$ cat src/rtl/mult_div.sv
// Sequential signed 32x32 multiplier (radix-2 Booth) and optional restoring divider.
// Define MULT_DIV_DIVIDER_EN to build in the divider; without it start_div is a no-op.
module mult_div (
    input  logic        clock,
    input  logic        reset,
    input  logic        start_mult,
    input  logic        start_div,
    input  logic [31:0] A,
    input  logic [31:0] B,
    output logic [31:0] HI,
    output logic [31:0] LO,
    output logic        busy,
    output logic        done,
    output logic        div_zero
);

`ifdef MULT_DIV_DIVIDER_EN
    typedef enum logic [1:0] {IDLE, MULT, DIV, DONE} state_t;
`else
    typedef enum logic [1:0] {IDLE, MULT, DONE} state_t;
`endif

    state_t      state, next_state;
    logic [5:0]  count;
    logic [31:0] mcand;
    logic [33:0] acc;
    logic [31:0] q;
    logic        q_m1;
    logic        last_step;

    logic [33:0] mcand_ext;
    logic [33:0] booth_sum;
    logic [33:0] booth_acc;
    logic [31:0] booth_q;

    assign last_step = (count == 6'd31);
    assign mcand_ext = {{2{mcand[31]}}, mcand};

    // Accumulator carries two guard bits so subtracting -2^31 cannot overflow.
    always_comb begin
        booth_sum = acc;
        case ({q[0], q_m1})
            2'b01:   booth_sum = acc + mcand_ext;
            2'b10:   booth_sum = acc - mcand_ext;
            default: booth_sum = acc;
        endcase
        booth_acc = {booth_sum[33], booth_sum[33:1]};
        booth_q   = {booth_sum[0], q[31:1]};
    end

`ifdef MULT_DIV_DIVIDER_EN
    logic        quo_neg;
    logic        rem_neg;
    logic        dz_flag;
    logic [31:0] a_mag;
    logic [31:0] b_mag;
    logic [32:0] div_shift;
    logic [32:0] div_diff;
    logic        div_ge;
    logic [31:0] div_rem;
    logic [31:0] div_quo;
    logic [31:0] rem_final;
    logic [31:0] quo_final;

    assign a_mag = A[31] ? (~A + 32'd1) : A;
    assign b_mag = B[31] ? (~B + 32'd1) : B;

    // Divide reuses acc[31:0] as remainder, q as dividend/quotient, mcand as |divisor|.
    always_comb begin
        div_shift = {acc[31:0], q[31]};
        div_diff  = div_shift - {1'b0, mcand};
        div_ge    = ~div_diff[32];
        div_rem   = div_ge ? div_diff[31:0] : div_shift[31:0];
        div_quo   = {q[30:0], div_ge};
        rem_final = rem_neg ? (~div_rem + 32'd1) : div_rem;
        quo_final = quo_neg ? (~div_quo + 32'd1) : div_quo;
    end

    assign div_zero = done & dz_flag;
`else
    assign div_zero = 1'b0;
`endif

    always_ff @(posedge clock) begin
        if (reset) begin
            state <= IDLE;
        end else begin
            state <= next_state;
        end
    end

    always_comb begin
        next_state = state;
        case (state)
            IDLE: begin
                if (start_mult) begin
                    next_state = MULT;
                end
`ifdef MULT_DIV_DIVIDER_EN
                else if (start_div) begin
                    next_state = DIV;
                end
`endif
            end
            MULT: begin
                if (last_step) begin
                    next_state = DONE;
                end
            end
`ifdef MULT_DIV_DIVIDER_EN
            DIV: begin
                if (dz_flag || last_step) begin
                    next_state = DONE;
                end
            end
`endif
            DONE:    next_state = IDLE;
            default: next_state = IDLE;
        endcase
    end

    assign busy = (state != IDLE);
    assign done = (state == DONE);

    always_ff @(posedge clock) begin
        if (reset) begin
            HI    <= 32'd0;
            LO    <= 32'd0;
            count <= 6'd0;
            mcand <= 32'd0;
            acc   <= 34'd0;
            q     <= 32'd0;
            q_m1  <= 1'b0;
`ifdef MULT_DIV_DIVIDER_EN
            quo_neg <= 1'b0;
            rem_neg <= 1'b0;
            dz_flag <= 1'b0;
`endif
        end else begin
            case (state)
                IDLE: begin
                    if (start_mult) begin
                        mcand <= A;
                        q     <= B;
                        acc   <= 34'd0;
                        q_m1  <= 1'b0;
                        count <= 6'd0;
`ifdef MULT_DIV_DIVIDER_EN
                        dz_flag <= 1'b0;
`endif
                    end
`ifdef MULT_DIV_DIVIDER_EN
                    else if (start_div) begin
                        mcand   <= b_mag;
                        q       <= a_mag;
                        acc     <= 34'd0;
                        q_m1    <= 1'b0;
                        count   <= 6'd0;
                        quo_neg <= A[31] ^ B[31];
                        rem_neg <= A[31];
                        dz_flag <= (B == 32'd0);
                    end
`endif
                end
                MULT: begin
                    acc   <= booth_acc;
                    q     <= booth_q;
                    q_m1  <= q[0];
                    count <= count + 6'd1;
                    if (last_step) begin
                        HI <= booth_acc[31:0];
                        LO <= booth_q;
                    end
                end
`ifdef MULT_DIV_DIVIDER_EN
                DIV: begin
                    if (!dz_flag) begin
                        acc   <= {2'b00, div_rem};
                        q     <= div_quo;
                        count <= count + 6'd1;
                        if (last_step) begin
                            HI <= rem_final;
                            LO <= quo_final;
                        end
                    end
                end
`endif
                default: begin
                end
            endcase
        end
    end

endmodule
$ cat config.mk
export PLATFORM = ihp-sg13g2
export DESIGN_NAME = mult_div
export DESIGN_NICKNAME = d
export VERILOG_FILES = /design/src/rtl/mult_div.sv
export SDC_FILE = /design/constraint.sdc
export NUM_CORES = 1
export LEC_CHECK = 0
export BUFFER_PORTS_ARGS = -buffer_cell sg13g2_buf_1
export CAP_MARGIN = 20
export CORE_AREA = 20 20 248 251
export DETAILED_ROUTE_END_ITERATION = 12
export DIE_AREA = 0 0 268 271
export SETUP_SLACK_MARGIN = 0.5
export SLEW_MARGIN = 20
export SYNTH_ARGS = -nofsm -noshare
export SYNTH_HDL_FRONTEND = slang
export SYNTH_SLANG_ARGS = --single-unit
$ cat constraint.sdc
create_clock -name clock -period 2.65 [get_ports clock]
set_input_delay 0 -clock clock [delete_from_list [all_inputs] [get_ports clock]]
set_output_delay 0 -clock clock [all_outputs]
set_load 0.05 [all_outputs]
---- After elaboration in Yosys (flattened, before gate mapping) ----
Cells that the tools add are included.
word-level totals
  bits in registers ....................... 171
  word-level logic and storage cells ...... 37
  output and inout port bits .............. 67
  input port bits ......................... 68
operators by class
  equality and inequality tests ........... 7
  add/subtract/negate cells ............... 3
  reductions and logical operators ........ 7
  mux-type cells .......................... 12
operators with widths
  cell                 count
  $pmux 34 s2          2
  $pmux 32 s2          1
  $add 34x34->34       1
  $mux 34              1
  $sub 34x34->34       1
  $mux 32              1
  $pmux 6 s2           1
  $reduce_and 2->1     4
  $add 6x1->6 const B  1
  $eq 6x5->1 const B   1
  $mux 6               1
  $eq 2x1->1 const B   2
  $eq 2x2->1 const B   2
  $mux 2               2
  $ne 2x2->1 const B   2
  $pmux 2 s2           1
  $reduce_bool 2->1    2
  $logic_not 2->1      1
  $pmux 1 s2           1
  $mux 1               1

---- Logic depth before layout (Yosys ltp) ----
Gate-level depths: netlist of the first run.
  word-level depth ........................ 3
  depth in mapped cells ................... 22

---- Worst setup path after synthesis of the first run ----
Ideal clock, no wire load.
  path kind ............................... register to register
  from .................................... register mcand[1]
  to ...................................... register HI[31]
  data required time ...................... 2526 ps
  buffers on the path ..................... 4
  path slack .............................. -194 ps
  stages on the path, launching flop included .. 21
  data arrival time ....................... 2720 ps
  cell sequence ........................... dfrbpq_1 -> buf_8 -> or4_1 -> buf_4 -> or2_1 -> buf_4 -> nor4_2 -> a22oi_1 -> nor4_2 -> and4_1 -> nand3_1 -> buf_4 -> a221oi_1 -> nor2_1 -> a221oi_1 -> o21ai_1 -> a221oi_1 -> or2_1 -> a21o_2 -> and3_1 -> nor3_2
on the way
  word-level cells in the longest chain between the ends .. 2
ends and longest elaborated chain
  item                                              line    RTL
  start: declaration                                25      logic [31:0] mcand;
  start signal: assignment                          130     mcand <= 32'd0;
  start signal: assignment                          143     mcand <= A;
  $sub 34x34->34 or $add 34x34->34 (tied branches)  44, 43
  $pmux 34 s2 *                                     42      case ({q[0], q_m1})
  end signal: assignment                            171     HI <= booth_acc[31:0];
  end: declaration                                  10      output logic [31:0] HI,
Every way passes the cells marked *; elsewhere a longest branch is shown, timed or not.
A chain may end at the register's enable or synchronous reset.

---- Worst setup path after layout of the first run ----
  from .................................... register mcand[1]
  to ...................................... register HI[19]
The elaborated chain is that of the path after synthesis.

==> summary.txt, run 1 <==
===========================================================================================
Most common library cell in the layout ignoring fill and taps                  sg13g2_buf_1
First drt pass iteration count                                                            5
Reg2reg start                                                                  mcand[1]$_SDFFE_PP0P_
Final count of pins violating max slew                                                    0
Net count reported at finish                                                          2,249
Minimum setup slack in the final design                                             -454 ps
Post-Route WL                                                                       50.1 mm
Antenna viol nets, final                                                                  0
Placeable core region                                                           51,600 um^2
Die W                                                                                268 um
P&R area growth vs syn                                                                36.4%
Data arrival time of the worst path                                                 3350 ps
Number of top-level design ports                                                        135
Average size of a mapped cell                                                     13.8 um^2
CP startpoint kind                                                                     flop
Critical path peak fanout                                                                 4
Crit path kind                                                                   reg -> reg
WL per Instance                                                                     22.9 um
Post-synthesis register bit count                                                       170
Vias in the first global route                                                       12,100
Worst r2r path cells                                                                     24
Count of cell types in the netlist                                                       37
Clock tree root driver cell                                                    sg13g2_buf_8
Floorplan die height                                                                 271 um
Static power due to leakage                                                         1.63 uW
Placement Rows                                                                           60
Most used cells in the layout excluding fill and tap cells                     sg13g2_buf_1 (472), sg13g2_nand2_1 (221), sg13g2_tiehi (170)
Fin Clk Skew                                                                        11.2 ps
Most used flip-flop cell after synthesis                                       sg13g2_dfrbpq_1
Final hold violation count                                                                0
Critical Path End Type                                                                 flop
Tap Cells                                                                                 0
Fraction of layout cells with a size suffix above 1                                   9.87%
Overall Global Routing Usage                                                          8.87%
Remaining routing DRC violations                                                          0
Final total negative setup slack                                                 -11,680 ps
Startpoint of the tightest hold check path                                       start_mult
Design area                                                                     27,900 um^2
Maximum clock path buffer count                                                           3
Detailed-route via count                                                             12,200
Share of the clock period used by the worst path                                       117%
Wire length on Metal3                                                               20.9 mm
DP Wirelength                                                                       38.3 mm
Path class of the lowest-slack min-delay path                                     in -> reg
Gate count of the mapped netlist                                                      1,488
CP required                                                                         2900 ps
Metal4 WL                                                                           2.06 mm
Gr ovfl total                                                                             0
Pin count of the biggest net entering global routing                                     17
Gp weighted congestion                                                                0.530
Largest voltage drop on the vdd net                                               0.00838 V
Portion of the post-synthesis area used by sequential elements                        40.7%
CTS tree                                                                              built
Run status                                                                     complete, but fails checks
Violated checks                                                                max-fanout violations, negative setup slack
Global-route wire length before repair                                              78.0 mm
Critical R2R Capture                                                           HI[19]$_SDFFE_PP0P_
Power density normalized to cell area                                           276 nW/um^2
Inserted Clock Buffers                                                                   49
Worst Hold Path EP                                                             mcand[25]$_SDFFE_PP0P_
Hold Slack                                                                           101 ps
Pins over their fanout limit                                                              1
Count of input and output buffers                                                       132
Number of clock sinks seen by CTS                                                       170
Number of H-tree levels                                                                   5
ANT cells                                                                                 0
Worst-skew pair later-pin latency                                                    380 ps
Register-to-Register Setup Slack                                                    -450 ps
Die Footprint                                                                   72,600 um^2
Setup repair after global routing missed its margin                                     yes
Warnings, synthesis                                                                       1
Number of antenna violations at the first check in global routing                         0
Length of routed wiring on Metal2                                                   27.1 mm
Number of design-rule violations left by the first detailed-router iteration            576
Worst hold stages                                                                         4
Max Fclk                                                                            322 MHz
Max capacitance violation total                                                           0
Max_slew headroom                                                                     78.4%
Number of setup violations in the final report                                           41
Clock transition at path regs                                                         30 ps
Per-cell via count in the routed design                                                5.59
Clock period minus final worst setup slack                                          3100 ps
Starting Density                                                                      39.7%
Post-DP Area                                                                    24,100 um^2
Slew at the pin closest to its max-slew limit                                        542 ps
Post-synthesis instance area                                                    20,500 um^2
===========================================================================================
==> registers in the layout (all words and copies together), names as in the netlist <==
signal / cells
mcand: 32
q: 32
q_m1: 1
LO: 32
count: 6
state: 2
acc: 33
HI: 32
==> worst max-delay path, cell delays in order, from the launching register on <==
cell	delay, ps
sg13g2_dfrbpq_2	180
sg13g2_or4_1	230
sg13g2_buf_2	100
sg13g2_buf_8	80
sg13g2_buf_8	70
sg13g2_o21ai_1	120
sg13g2_o21ai_1	80
sg13g2_o21ai_1	110
sg13g2_o21ai_1	140
sg13g2_a21oi_2	110
sg13g2_buf_1	90
sg13g2_a21oi_2	60
sg13g2_a21o_1	130
sg13g2_a221oi_1	250
sg13g2_o21ai_1	130
sg13g2_buf_1	90
sg13g2_a221oi_1	130
sg13g2_buf_2	120
sg13g2_buf_8	70
sg13g2_a221oi_1	50
sg13g2_nor4_2	190
sg13g2_xnor2_1	150
sg13g2_nor2_2	50
sg13g2_xnor2_1	160
sg13g2_a21oi_1	100
==> cells in the mapped netlist (all sizes together) (5+ instances only) <==
master	number	area, um^2
mux2	5	90.7
nor4	17	240
nand2	224	1630
nand2b	20	181
buf	141	1180
inv	77	419
nand3b	9	114
dfrbpq	170	8330
nor2b	15	140
xnor2	71	1030
xor2	23	334
nor3	47	455
or4	9	131
and2	25	227
and3	13	165
a21o	13	167
a221oi	55	798
nor2	180	1320
o21ai	116	1050
or2	12	109
a21oi	165	1510
or3	8	102
a22oi	26	282
nand3	29	263
nand4	12	131
==> per-stage QoR <==
stage / instances / util (%) / setup WS (ps) / total power [uW]
after detailed placement: 1966 / 46.7 / -393 / 4770
after global placement: 1966 / 46.7 / -268 / 4740
after global routing: 2189 / 54.1 / -595 / 7980
after CTS: 2151 / 53.3 / -255 / 7640
final: 2189 / 54.1 / -454 / 7700
after floorplan: 1657 / - / -88.5 / 4410
==> repair_timing <==
item,in CTS,in global routing
cloned,0,0
gates resized for setup,63,31
setup endpoints to repair,51,52
setup buffers,61,38
hold buffers,65,0
hold endpoints to repair,70,0
pin swaps,72,52
==> area by class of cell <==
| class | instances | area [um^2] |
|---|---|---|
| sequential | 170 | 8340 |
| inverter | 77 | 423 |
| clock buffer | 49 | 1500 |
| multi-input combinational | 1098 | 10900 |
| timing repair buffer | 614 | 5480 |
| tie | 171 | 1240 |
| fill | 2971 | 23700 |
| clock inverter | 10 | 54.4 |
==> logic make-up (layout without fill, tap and decap cells) <==
kind of cell	after synthesis	in the layout	synth area share [%]
flip-flops	170	170	40.7
AND/OR/NAND/NOR	624	624	25.7
XOR/XNOR	94	94	6.67
other	2	171	0.0709
AO/OA/AOI/OAI	375	375	18.6
multiplexers	5	5	0.443
buffers and inverters	218	750	7.79
==> power by group <==
| part | switching, uW | total, uW | internal (uW) |
|---|---|---|---|
| Combinational | 748 | 1370 | 621 |
| Clock | 891 | 2690 | 1800 |
| Sequential | 47.8 | 3630 | 3590 |
| Total | 1690 | 7700 | 6010 |
==> layer usage <==
metal   share of wire (%)  up-vias  global-route usage, %
Metal2                 54     5510                   23.0
Metal5                  0        -                      0
Metal1                  -     6393                      -
Metal4                4.1        0                  0.340
Metal3                 42      338                   13.3
==> worst max path at each step <==
stage,from,endpoint,slack [ps],depth (start not counted)
finish,mcand[1]$_SDFFE_PP0P_,HI[19]$_SDFFE_PP0P_,-450,24
global placement,mcand[0]$_SDFFE_PP0P_,acc[31]$_SDFFE_PP0P_,-270,20
global route,mcand[1]$_SDFFE_PP0P_,HI[30]$_SDFFE_PP0P_,-590,22
detailed placement,mcand[0]$_SDFFE_PP0P_,acc[31]$_SDFFE_PP0P_,-390,20
CTS,mcand[1]$_SDFFE_PP0P_,acc[23]$_SDFFE_PP0P_,-260,22
floorplan,mcand[1]$_SDFFE_PP0P_,HI[31]$_SDFFE_PP0P_,-90,20
Note: power is estimated with default switching activity, not from simulation.
==> inputs of run 2 (changes only) <==
--- a/config.mk
+++ b/config.mk
@@ -7,9 +7,9 @@
 export LEC_CHECK = 0
 export BUFFER_PORTS_ARGS = -buffer_cell sg13g2_buf_1
 export CAP_MARGIN = 20
-export CORE_AREA = 20 20 248 251
+export CORE_AREA = 25 25 253 256
 export DETAILED_ROUTE_END_ITERATION = 12
-export DIE_AREA = 0 0 268 271
+export DIE_AREA = 0 0 278 281
 export SETUP_SLACK_MARGIN = 0.5
 export SLEW_MARGIN = 20
 export SYNTH_ARGS = -nofsm -noshare
==> run 2 against run 1 <==
The flow still finishes with violations (max-fanout violations, negative setup slack). Design area down 1.4%. Count of clock-buffer cells in the layout unchanged. Critical path depth unchanged. Total power down 1.0%. Critical endpoint is now acc[30]$_SDFFE_PP0P_. Largest power group unchanged.
==> summary.txt, run 2 (same netlist as run 1, synthesis figures left out) <==
===========================================================================================
Post-DP Area                                                                    24,100 um^2   about the same
Most used cells in the layout excluding fill and tap cells                     sg13g2_buf_1 (460), sg13g2_nand2_1 (222), sg13g2_tiehi (170)   was sg13g2_buf_1 (472), sg13g2_nand2_1 (221), sg13g2_tiehi (170)
Number of design-rule violations left by the first detailed-router iteration            691   was 576
CP required                                                                         2880 ps   was 2900 ps
Most flops, register                                                                    acc   unchanged
ANT cells                                                                                 0   unchanged
Number of fill cells                                                                  3,020   was 2,971
DP Wirelength                                                                       38.7 mm   was 38.3 mm
Number of top-level design ports                                                        135   unchanged
Power density normalized to cell area                                           277 nW/um^2   was 276 nW/um^2
Placement Rows                                                                           60   unchanged
Critical path peak fanout                                                                 7   was 4
Gp weighted congestion                                                                0.527   was 0.530
Number of antenna violations at the first check in global routing                         0   unchanged
Per-cell via count in the routed design                                                5.54   was 5.59
Cell with the largest stage delay on the worst path                            sg13g2_or4_1   was sg13g2_a221oi_1
Slew at the pin closest to its max-slew limit                                        492 ps   was 542 ps
Fin Clk Skew                                                                        17.1 ps   was 11.2 ps
Final count of pins violating max slew                                                    0   unchanged
Cell class contributing the biggest share of worst-path delay                  simple AND/OR/NAND/NOR gates   was compound AO/OA/AOI/OAI gates
Most common library cell in the layout ignoring fill and taps                  sg13g2_buf_1   unchanged
Tap Cells                                                                                 0   unchanged
Fraction of layout cells with a size suffix above 1                                   8.79%   was 9.87%
Pins over their fanout limit                                                              1   unchanged
Setup repair after global routing missed its margin                                     yes   unchanged
Largest voltage drop on the vdd net                                               0.00731 V   was 0.00838 V
Max_slew headroom                                                                     80.4%   was 78.4%
Placeable core region                                                           51,600 um^2   unchanged
Die W                                                                                278 um   was 268 um
Clock tree root driver cell                                                    sg13g2_buf_8   unchanged
Clock transition at path regs                                                         30 ps   about the same
Critical Path End Type                                                                 flop   unchanged
Share of the clock period used by the worst path                                       118%   was 117%
Maximum clock path buffer count                                                           3   unchanged
Final hold violation count                                                                0   unchanged
Final core area utilization                                                           53.3%   was 54.1%
Clock period minus final worst setup slack                                          3120 ps   was 3100 ps
Max capacitance violation total                                                           0   unchanged
Switching power of the nets                                                         1660 uW   was 1690 uW
Global-route wire length before repair                                              78.2 mm   was 78.0 mm
Path class of the lowest-slack min-delay path                                     in -> reg   unchanged
Static power due to leakage                                                         1.65 uW   was 1.63 uW
First drt pass iteration count                                                            5   unchanged
Starting Density                                                                      39.7%   unchanged
Antenna viol nets, final                                                                  0   unchanged
CTS tree                                                                              built   unchanged
Internal Pwr Total                                                                  5950 uW   was 6010 uW
Delay of the slowest cell on the worst path                                          220 ps   was 250 ps
Post-Route WL                                                                       50.1 mm   about the same
WL per Instance                                                                     23.2 um   was 22.9 um
CP Buf/Inv Count                                                                          7   unchanged
Part of the total power dissipated in the clock network                               35.5%   was 35.0%
Run status                                                                     complete, but fails checks   unchanged
Hold Slack                                                                          94.7 ps   was 101 ps
Max Fclk                                                                            321 MHz   was 322 MHz
Count of input and output buffers                                                       132   unchanged
Fraction of power consumed by combinational cells                                     16.9%   was 17.8%
Overall power after layout                                                          7620 uW   was 7700 uW
P&R area growth vs syn                                                                34.5%   was 36.4%
Minimum setup slack in the final design                                             -470 ps   was -454 ps
Die Footprint                                                                   78,100 um^2   was 72,600 um^2
Flip-flop count of the largest register after layout                                     33   unchanged
Number of setup violations in the final report                                           29   was 41
Vias in the first global route                                                       12,000   was 12,100
Gr ovfl total                                                                             0   unchanged
CP startpoint kind                                                                     flop   unchanged
Worst-skew pair later-pin latency                                                    380 ps   about the same
Number of clock sinks seen by CTS                                                       170   unchanged
Number of H-tree levels                                                                   5   unchanged
Register share of total power                                                         47.7%   was 47.2%
Critical path's most frequent cell                                             sg13g2_buf_1   was sg13g2_o21ai_1
Crit path kind                                                                   reg -> reg   unchanged
Critical-path cell list                                                        or4_1, buf_8, nor2_2, buf_8, nand4_1, buf_1, buf_1, and2_1, a221oi_1, a21oi_1, o21ai_1, buf_1, and2_1, nor2_1, nor4_2, a221oi_1, buf_1, buf_2, nor3_2, a221oi_1, o21ai_1, a21oi_2, xnor2_1, o21ai_1   was or4_1, buf_2, buf_8, buf_8, o21ai_1, o21ai_1, o21ai_1, o21ai_1, a21oi_2, buf_1, a21oi_2, a21o_1, a221oi_1, o21ai_1, buf_1, a221oi_1, buf_2, buf_8, a221oi_1, nor4_2, xnor2_1, nor2_2, xnor2_1, a21oi_1
Switching share of power                                                              21.8%   was 21.9%
Net count reported at finish                                                          2,222   was 2,249
Design area                                                                     27,500 um^2   was 27,900 um^2
Pin count of the biggest net entering global routing                                     17   unchanged
Remaining routing DRC violations                                                          0   unchanged
Floorplan die height                                                                 281 um   was 271 um
Detailed-route via count                                                             12,000   was 12,200
Violated checks                                                                max-fanout violations, negative setup slack   unchanged
Data arrival time of the worst path                                                 3350 ps   about the same
Overall Global Routing Usage                                                          8.29%   was 8.87%
Inserted Clock Buffers                                                                   49   unchanged
===========================================================================================
==> run 2: cell types whose count changed in the layout (fill, tap and decap cells not counted), sizes merged <==
cell / before / now
buf: 598 / 571
==> run 2: layer usage <==
metal   global-route usage [%]  routed length, um  vias up
Metal1                       -                  -     6339
Metal2                    20.7              26800     5353
Metal3                    12.8              21300      284
Metal4                   0.357               2020        0
Metal5                       0                  0        -
==> run 2: cell type report <==
class | instances | area, um^2 | share of cell area (%)
Timing Repair Buffer | 587 | 5150 | 18.7
Multi-Input combinational cell | 1098 | 10800 | 39.3
Sequential cell | 170 | 8330 | 30.3
Clock inverter | 10 | 54.4 | 0.198
Tie cell | 171 | 1240 | 4.51
Clock buffer | 49 | 1500 | 5.46
Inverter | 77 | 419 | 1.52
==> run 2: path summary, 6_finish.rpt <==
path | startpoint | end | slack (ps) | cells after the start
setup reg to reg | mcand[0]$_SDFFE_PP0P_ | acc[30]$_SDFFE_PP0P_ | -470 | 24
setup / recovery | mcand[0]$_SDFFE_PP0P_ | acc[30]$_SDFFE_PP0P_ | -470 | 24
hold reg to reg | q[28]$_SDFFE_PP0P_ | LO[27]$_SDFFE_PP0P_ | 300 | 2
hold / removal | start_mult | mcand[0]$_SDFFE_PP0P_ | 90 | 4
==> run 2: what timing repair did <==
item,CTS,global route
setup buffers,36,29
resized for setup,27,54
hold buffers,65,0
setup endpoints to repair,49,52
pin swaps,39,62
endpoints found under the hold margin,66,0
==> run 2: power by group through the flow <==
stage          logic, uW  registers, uW  clock network, uW
2_1_floorplan        768           3640                  0
3_3_place_gp        1090           3660                  0
3_5_place_dp        1100           3660                  0
4_1_cts             1210           3630               2740
5_1_grt             1420           3640               2860
6_report            1280           3630               2700
==> run 2: tightest hold or removal path, cell delays in order <==
cell            delay (ps)
sg13g2_buf_1            90
sg13g2_nand2_1         150
sg13g2_nand2_1          80
sg13g2_a21oi_1          70
==> run 2: stage by stage <==
stage / cells / setup TNS [ps] / setup WS, ps
after floorplan: 1657 / -275 / -88.5
after global placement: 1973 / -5250 / -401
after detailed placement: 1973 / -6290 / -449
after CTS: 2133 / -5940 / -378
after global routing: 2162 / -15070 / -679
final: 2162 / -8540 / -470
==> inputs of run 3 (changes only) <==
--- a/config.mk
+++ b/config.mk
@@ -10,6 +10,7 @@
 export CORE_AREA = 25 25 253 256
 export DETAILED_ROUTE_END_ITERATION = 12
 export DIE_AREA = 0 0 278 281
+export MAX_ROUTING_LAYER = Metal4
 export SETUP_SLACK_MARGIN = 0.5
 export SLEW_MARGIN = 20
 export SYNTH_ARGS = -nofsm -noshare
==> run 3 against run 2 <==
The run still ends with max-fanout violations, negative setup slack unresolved. Sequential cell count is the same. Utilization grew 0.44 points. Worst setup slack lost 5.5 ps. Clock power is essentially flat. Critical path depth shrank 3. Largest cell class unchanged.
==> summary.txt, run 3 (same netlist as run 1, synthesis figures left out) <==
===========================================================================================
Run status                                                                     complete, but fails checks   unchanged
Violated checks                                                                max-fanout violations, negative setup slack   unchanged
Inserted Clock Buffers                                                                   49   unchanged
Overall Global Routing Usage                                                          11.4%   was 8.29%
Static power due to leakage                                                         1.64 uW   was 1.65 uW
Number of clock sinks seen by CTS                                                       170   unchanged
Flip-flop count of the largest register after layout                                     33   unchanged
Number of design-rule violations left by the first detailed-router iteration            616   was 691
CP startpoint kind                                                                     flop   unchanged
CP Buf/Inv Count                                                                          4   was 7
Largest voltage drop on the vdd net                                               0.00720 V   was 0.00731 V
Pin count of the biggest net entering global routing                                     17   unchanged
Vias in the first global route                                                       12,100   was 12,000
Worst r2r path cells                                                                     21   was 24
Register-to-Register Setup Slack                                                    -480 ps   was -470 ps
Number of H-tree levels                                                                   5   unchanged
Post-DP Area                                                                    24,100 um^2   unchanged
Gp weighted congestion                                                                0.655   was 0.527
Die W                                                                                278 um   unchanged
Post-Route WL                                                                       50.4 mm   was 50.1 mm
Setup repair after global routing missed its margin                                     yes   unchanged
Crit path launch                                                               mcand[4]$_SDFFE_PP0P_   was mcand[0]$_SDFFE_PP0P_
Power density normalized to cell area                                           276 nW/um^2   was 277 nW/um^2
Minimum setup slack in the final design                                             -475 ps   was -470 ps
Max Used Layer                                                                       Metal4   unchanged
Design area                                                                     27,800 um^2   was 27,500 um^2
Cell class contributing the biggest share of worst-path delay                  compound AO/OA/AOI/OAI gates   was simple AND/OR/NAND/NOR gates
Tap Cells                                                                                 0   unchanged
Final total negative setup slack                                                   -8950 ps   was -8540 ps
Floorplan die height                                                                 281 um   unchanged
Global-route wire length before repair                                              78.4 mm   was 78.2 mm
ANT cells                                                                                 0   unchanged
Wire length on Metal3                                                               21.4 mm   was 21.3 mm
Count of input and output buffers                                                       132   unchanged
Antenna viol nets, final                                                                  0   unchanged
Starting Density                                                                      39.7%   unchanged
Final hold violation count                                                                0   unchanged
Final count of pins violating max slew                                                    0   unchanged
Crit path kind                                                                   reg -> reg   unchanged
WL per Instance                                                                     23.2 um   about the same
Delay of the slowest cell on the worst path                                          230 ps   was 220 ps
Gr ovfl total                                                                             0   unchanged
Critical R2R Capture                                                           HI[30]$_SDFFE_PP0P_   was acc[30]$_SDFFE_PP0P_
Die Footprint                                                                   78,100 um^2   unchanged
Fraction of layout cells with a size suffix above 1                                   9.67%   was 8.79%
Number of setup violations in the final report                                           31   was 29
Length of routed wiring on Metal2                                                   26.8 mm   about the same
Number of logic stages on the critical path including buffering                          21   was 24
Remaining routing DRC violations                                                          0   unchanged
Termination of the worst setup path                                            HI[30]$_SDFFE_PP0P_   was acc[30]$_SDFFE_PP0P_
First drt pass iteration count                                                            4   was 5
Most used cells in the layout excluding fill and tap cells                     sg13g2_buf_1 (464), sg13g2_nand2_1 (221), sg13g2_tiehi (170)   was sg13g2_buf_1 (460), sg13g2_nand2_1 (222), sg13g2_tiehi (170)
Data arrival time of the worst path                                                 3360 ps   was 3350 ps
Critical path peak fanout                                                                 5   was 7
Max capacitance violation total                                                           0   unchanged
Most flops, register                                                                    acc   unchanged
Number of antenna violations at the first check in global routing                         0   unchanged
Slew at the pin closest to its max-slew limit                                        517 ps   was 492 ps
Maximum clock path buffer count                                                           3   unchanged
Placeable core region                                                           51,600 um^2   unchanged
Post-Layout Cell Count                                                                2,172   was 2,162
Max_slew headroom                                                                     79.4%   was 80.4%
Placed cell count                                                                     1,973   unchanged
Share of the clock period used by the worst path                                       118%   about the same
Fin Clk Skew                                                                        18.5 ps   was 17.1 ps
Clock tree root driver cell                                                    sg13g2_buf_8   unchanged
Clock period minus final worst setup slack                                          3130 ps   was 3120 ps
Placement Rows                                                                           60   unchanged
Max Fclk                                                                            320 MHz   was 321 MHz
Detailed-route via count                                                             12,100   was 12,000
Worst-skew pair later-pin latency                                                    380 ps   about the same
Net count reported at finish                                                          2,232   was 2,222
Clock transition at path regs                                                         30 ps   about the same
CTS tree                                                                              built   unchanged
Most common library cell in the layout ignoring fill and taps                  sg13g2_buf_1   unchanged
Metal4 WL                                                                           2.27 mm   was 2.02 mm
Critical Path End Type                                                                 flop   unchanged
DP Wirelength                                                                       38.7 mm   unchanged
CP required                                                                         2890 ps   was 2880 ps
Per-cell via count in the routed design                                                5.57   was 5.54
Number of top-level design ports                                                        135   unchanged
P&R area growth vs syn                                                                35.6%   was 34.5%
Path class of the lowest-slack min-delay path                                     in -> reg   unchanged
Reg2reg start                                                                  mcand[4]$_SDFFE_PP0P_   was mcand[0]$_SDFFE_PP0P_
Critical-path cell list                                                        or4_1, buf_8, nor2_2, buf_1, nand2_1, o21ai_1, xnor2_1, nor4_2, and4_1, nand3_1, a221oi_1, nor2_2, a221oi_1, buf_1, buf_2, nor3_2, a221oi_1, o21ai_1, a21oi_2, xnor2_1, a21oi_1   was or4_1, buf_8, nor2_2, buf_8, nand4_1, buf_1, buf_1, and2_1, a221oi_1, a21oi_1, o21ai_1, buf_1, and2_1, nor2_1, nor4_2, a221oi_1, buf_1, buf_2, nor3_2, a221oi_1, o21ai_1, a21oi_2, xnor2_1, o21ai_1
Cell with the largest stage delay on the worst path                            sg13g2_or4_1   unchanged
Critical path's most frequent cell                                             sg13g2_a221oi_1   was sg13g2_buf_1
Pins over their fanout limit                                                              1   unchanged
===========================================================================================
run 3: cell types whose count changed in the layout (fill, tap and decap cells not counted), moves of 2 or more:
cell / before / now
sg13g2_nor3_1: 38 / 35
sg13g2_nor2_1: 149 / 143
sg13g2_nor3_2: 9 / 12
sg13g2_buf_2: 45 / 47
sg13g2_a21oi_1: 143 / 138
sg13g2_a21oi_2: 22 / 27
sg13g2_buf_1: 460 / 464
sg13g2_nor2_2: 31 / 37
sg13g2_buf_8: 44 / 47
run 3: cell type report:
type	count	area (um^2)
multi-input cells	1098	10900
flip-flops and latches	170	8330
repair buffers	597	5320
inverters	77	419
fillers	2991	23900
clock buffers	49	1500
tie cells	171	1240
clock inverters	10	54.4
run 3: worst min path at each step:
stage	from	to	slack, ps	cells after the start
2_1_floorplan	A[0]	mcand[0]$_SDFFE_PP0P_	110	2
3_3_place_gp	A[27]	mcand[27]$_SDFFE_PP0P_	170	3
3_5_place_dp	A[23]	mcand[23]$_SDFFE_PP0P_	170	3
4_1_cts	start_mult	mcand[0]$_SDFFE_PP0P_	70	4
5_1_grt	start_mult	mcand[31]$_SDFFE_PP0P_	90	4
6_report	start_mult	mcand[0]$_SDFFE_PP0P_	90	4
run 3: worst register-to-register path, stage by stage, from the launching register on:
cell and delay, ps:
sg13g2_dfrbpq_1 170, sg13g2_or4_1 230, sg13g2_buf_8 100, sg13g2_nor2_2 130
sg13g2_buf_1 100, sg13g2_nand2_1 70, sg13g2_o21ai_1 180, sg13g2_xnor2_1 170
sg13g2_nor4_2 160, sg13g2_and4_1 170, sg13g2_nand3_1 140, sg13g2_a221oi_1 230
sg13g2_nor2_2 70, sg13g2_a221oi_1 210, sg13g2_buf_1 120, sg13g2_buf_2 80
sg13g2_nor3_2 50, sg13g2_a221oi_1 160, sg13g2_o21ai_1 140, sg13g2_a21oi_2 90
sg13g2_xnor2_1 140, sg13g2_a21oi_1 90
run 3: timing repair:
| action | CTS | global route |
|---|---|---|
| resized for setup | 27 | 77 |
| hold endpoints to repair | 66 | 0 |
| setup endpoints to repair | 49 | 52 |
| pin swaps | 39 | 64 |
| setup buffers | 36 | 39 |
| hold buffers | 65 | 0 |
run 3: per-stage QoR:
step           hold WS (ps)  utilization, %  power, uW  setup slack [ps]
3_3_place_gp            169            46.7       4750              -401
2_1_floorplan           106               -       4410             -88.5
5_1_grt                89.9            53.8       7960              -679
6_report               94.4            53.8       7660              -475
3_5_place_dp            171            46.7       4770              -449
4_1_cts                68.3            52.5       7580              -378
run 3: power breakdown:
part	internal (uW)	switching (uW)	total [uW]
registers	3580	48.8	3630
logic	597	729	1330
clock network	1800	899	2700
total	5980	1680	7660
run 3: metal layers:
metal / track usage (%) / vias up
Metal5: - / -
Metal1: - / 6361
Metal2: 20.7 / 5408
Metal3: 12.8 / 327
Metal4: 0.347 / 0
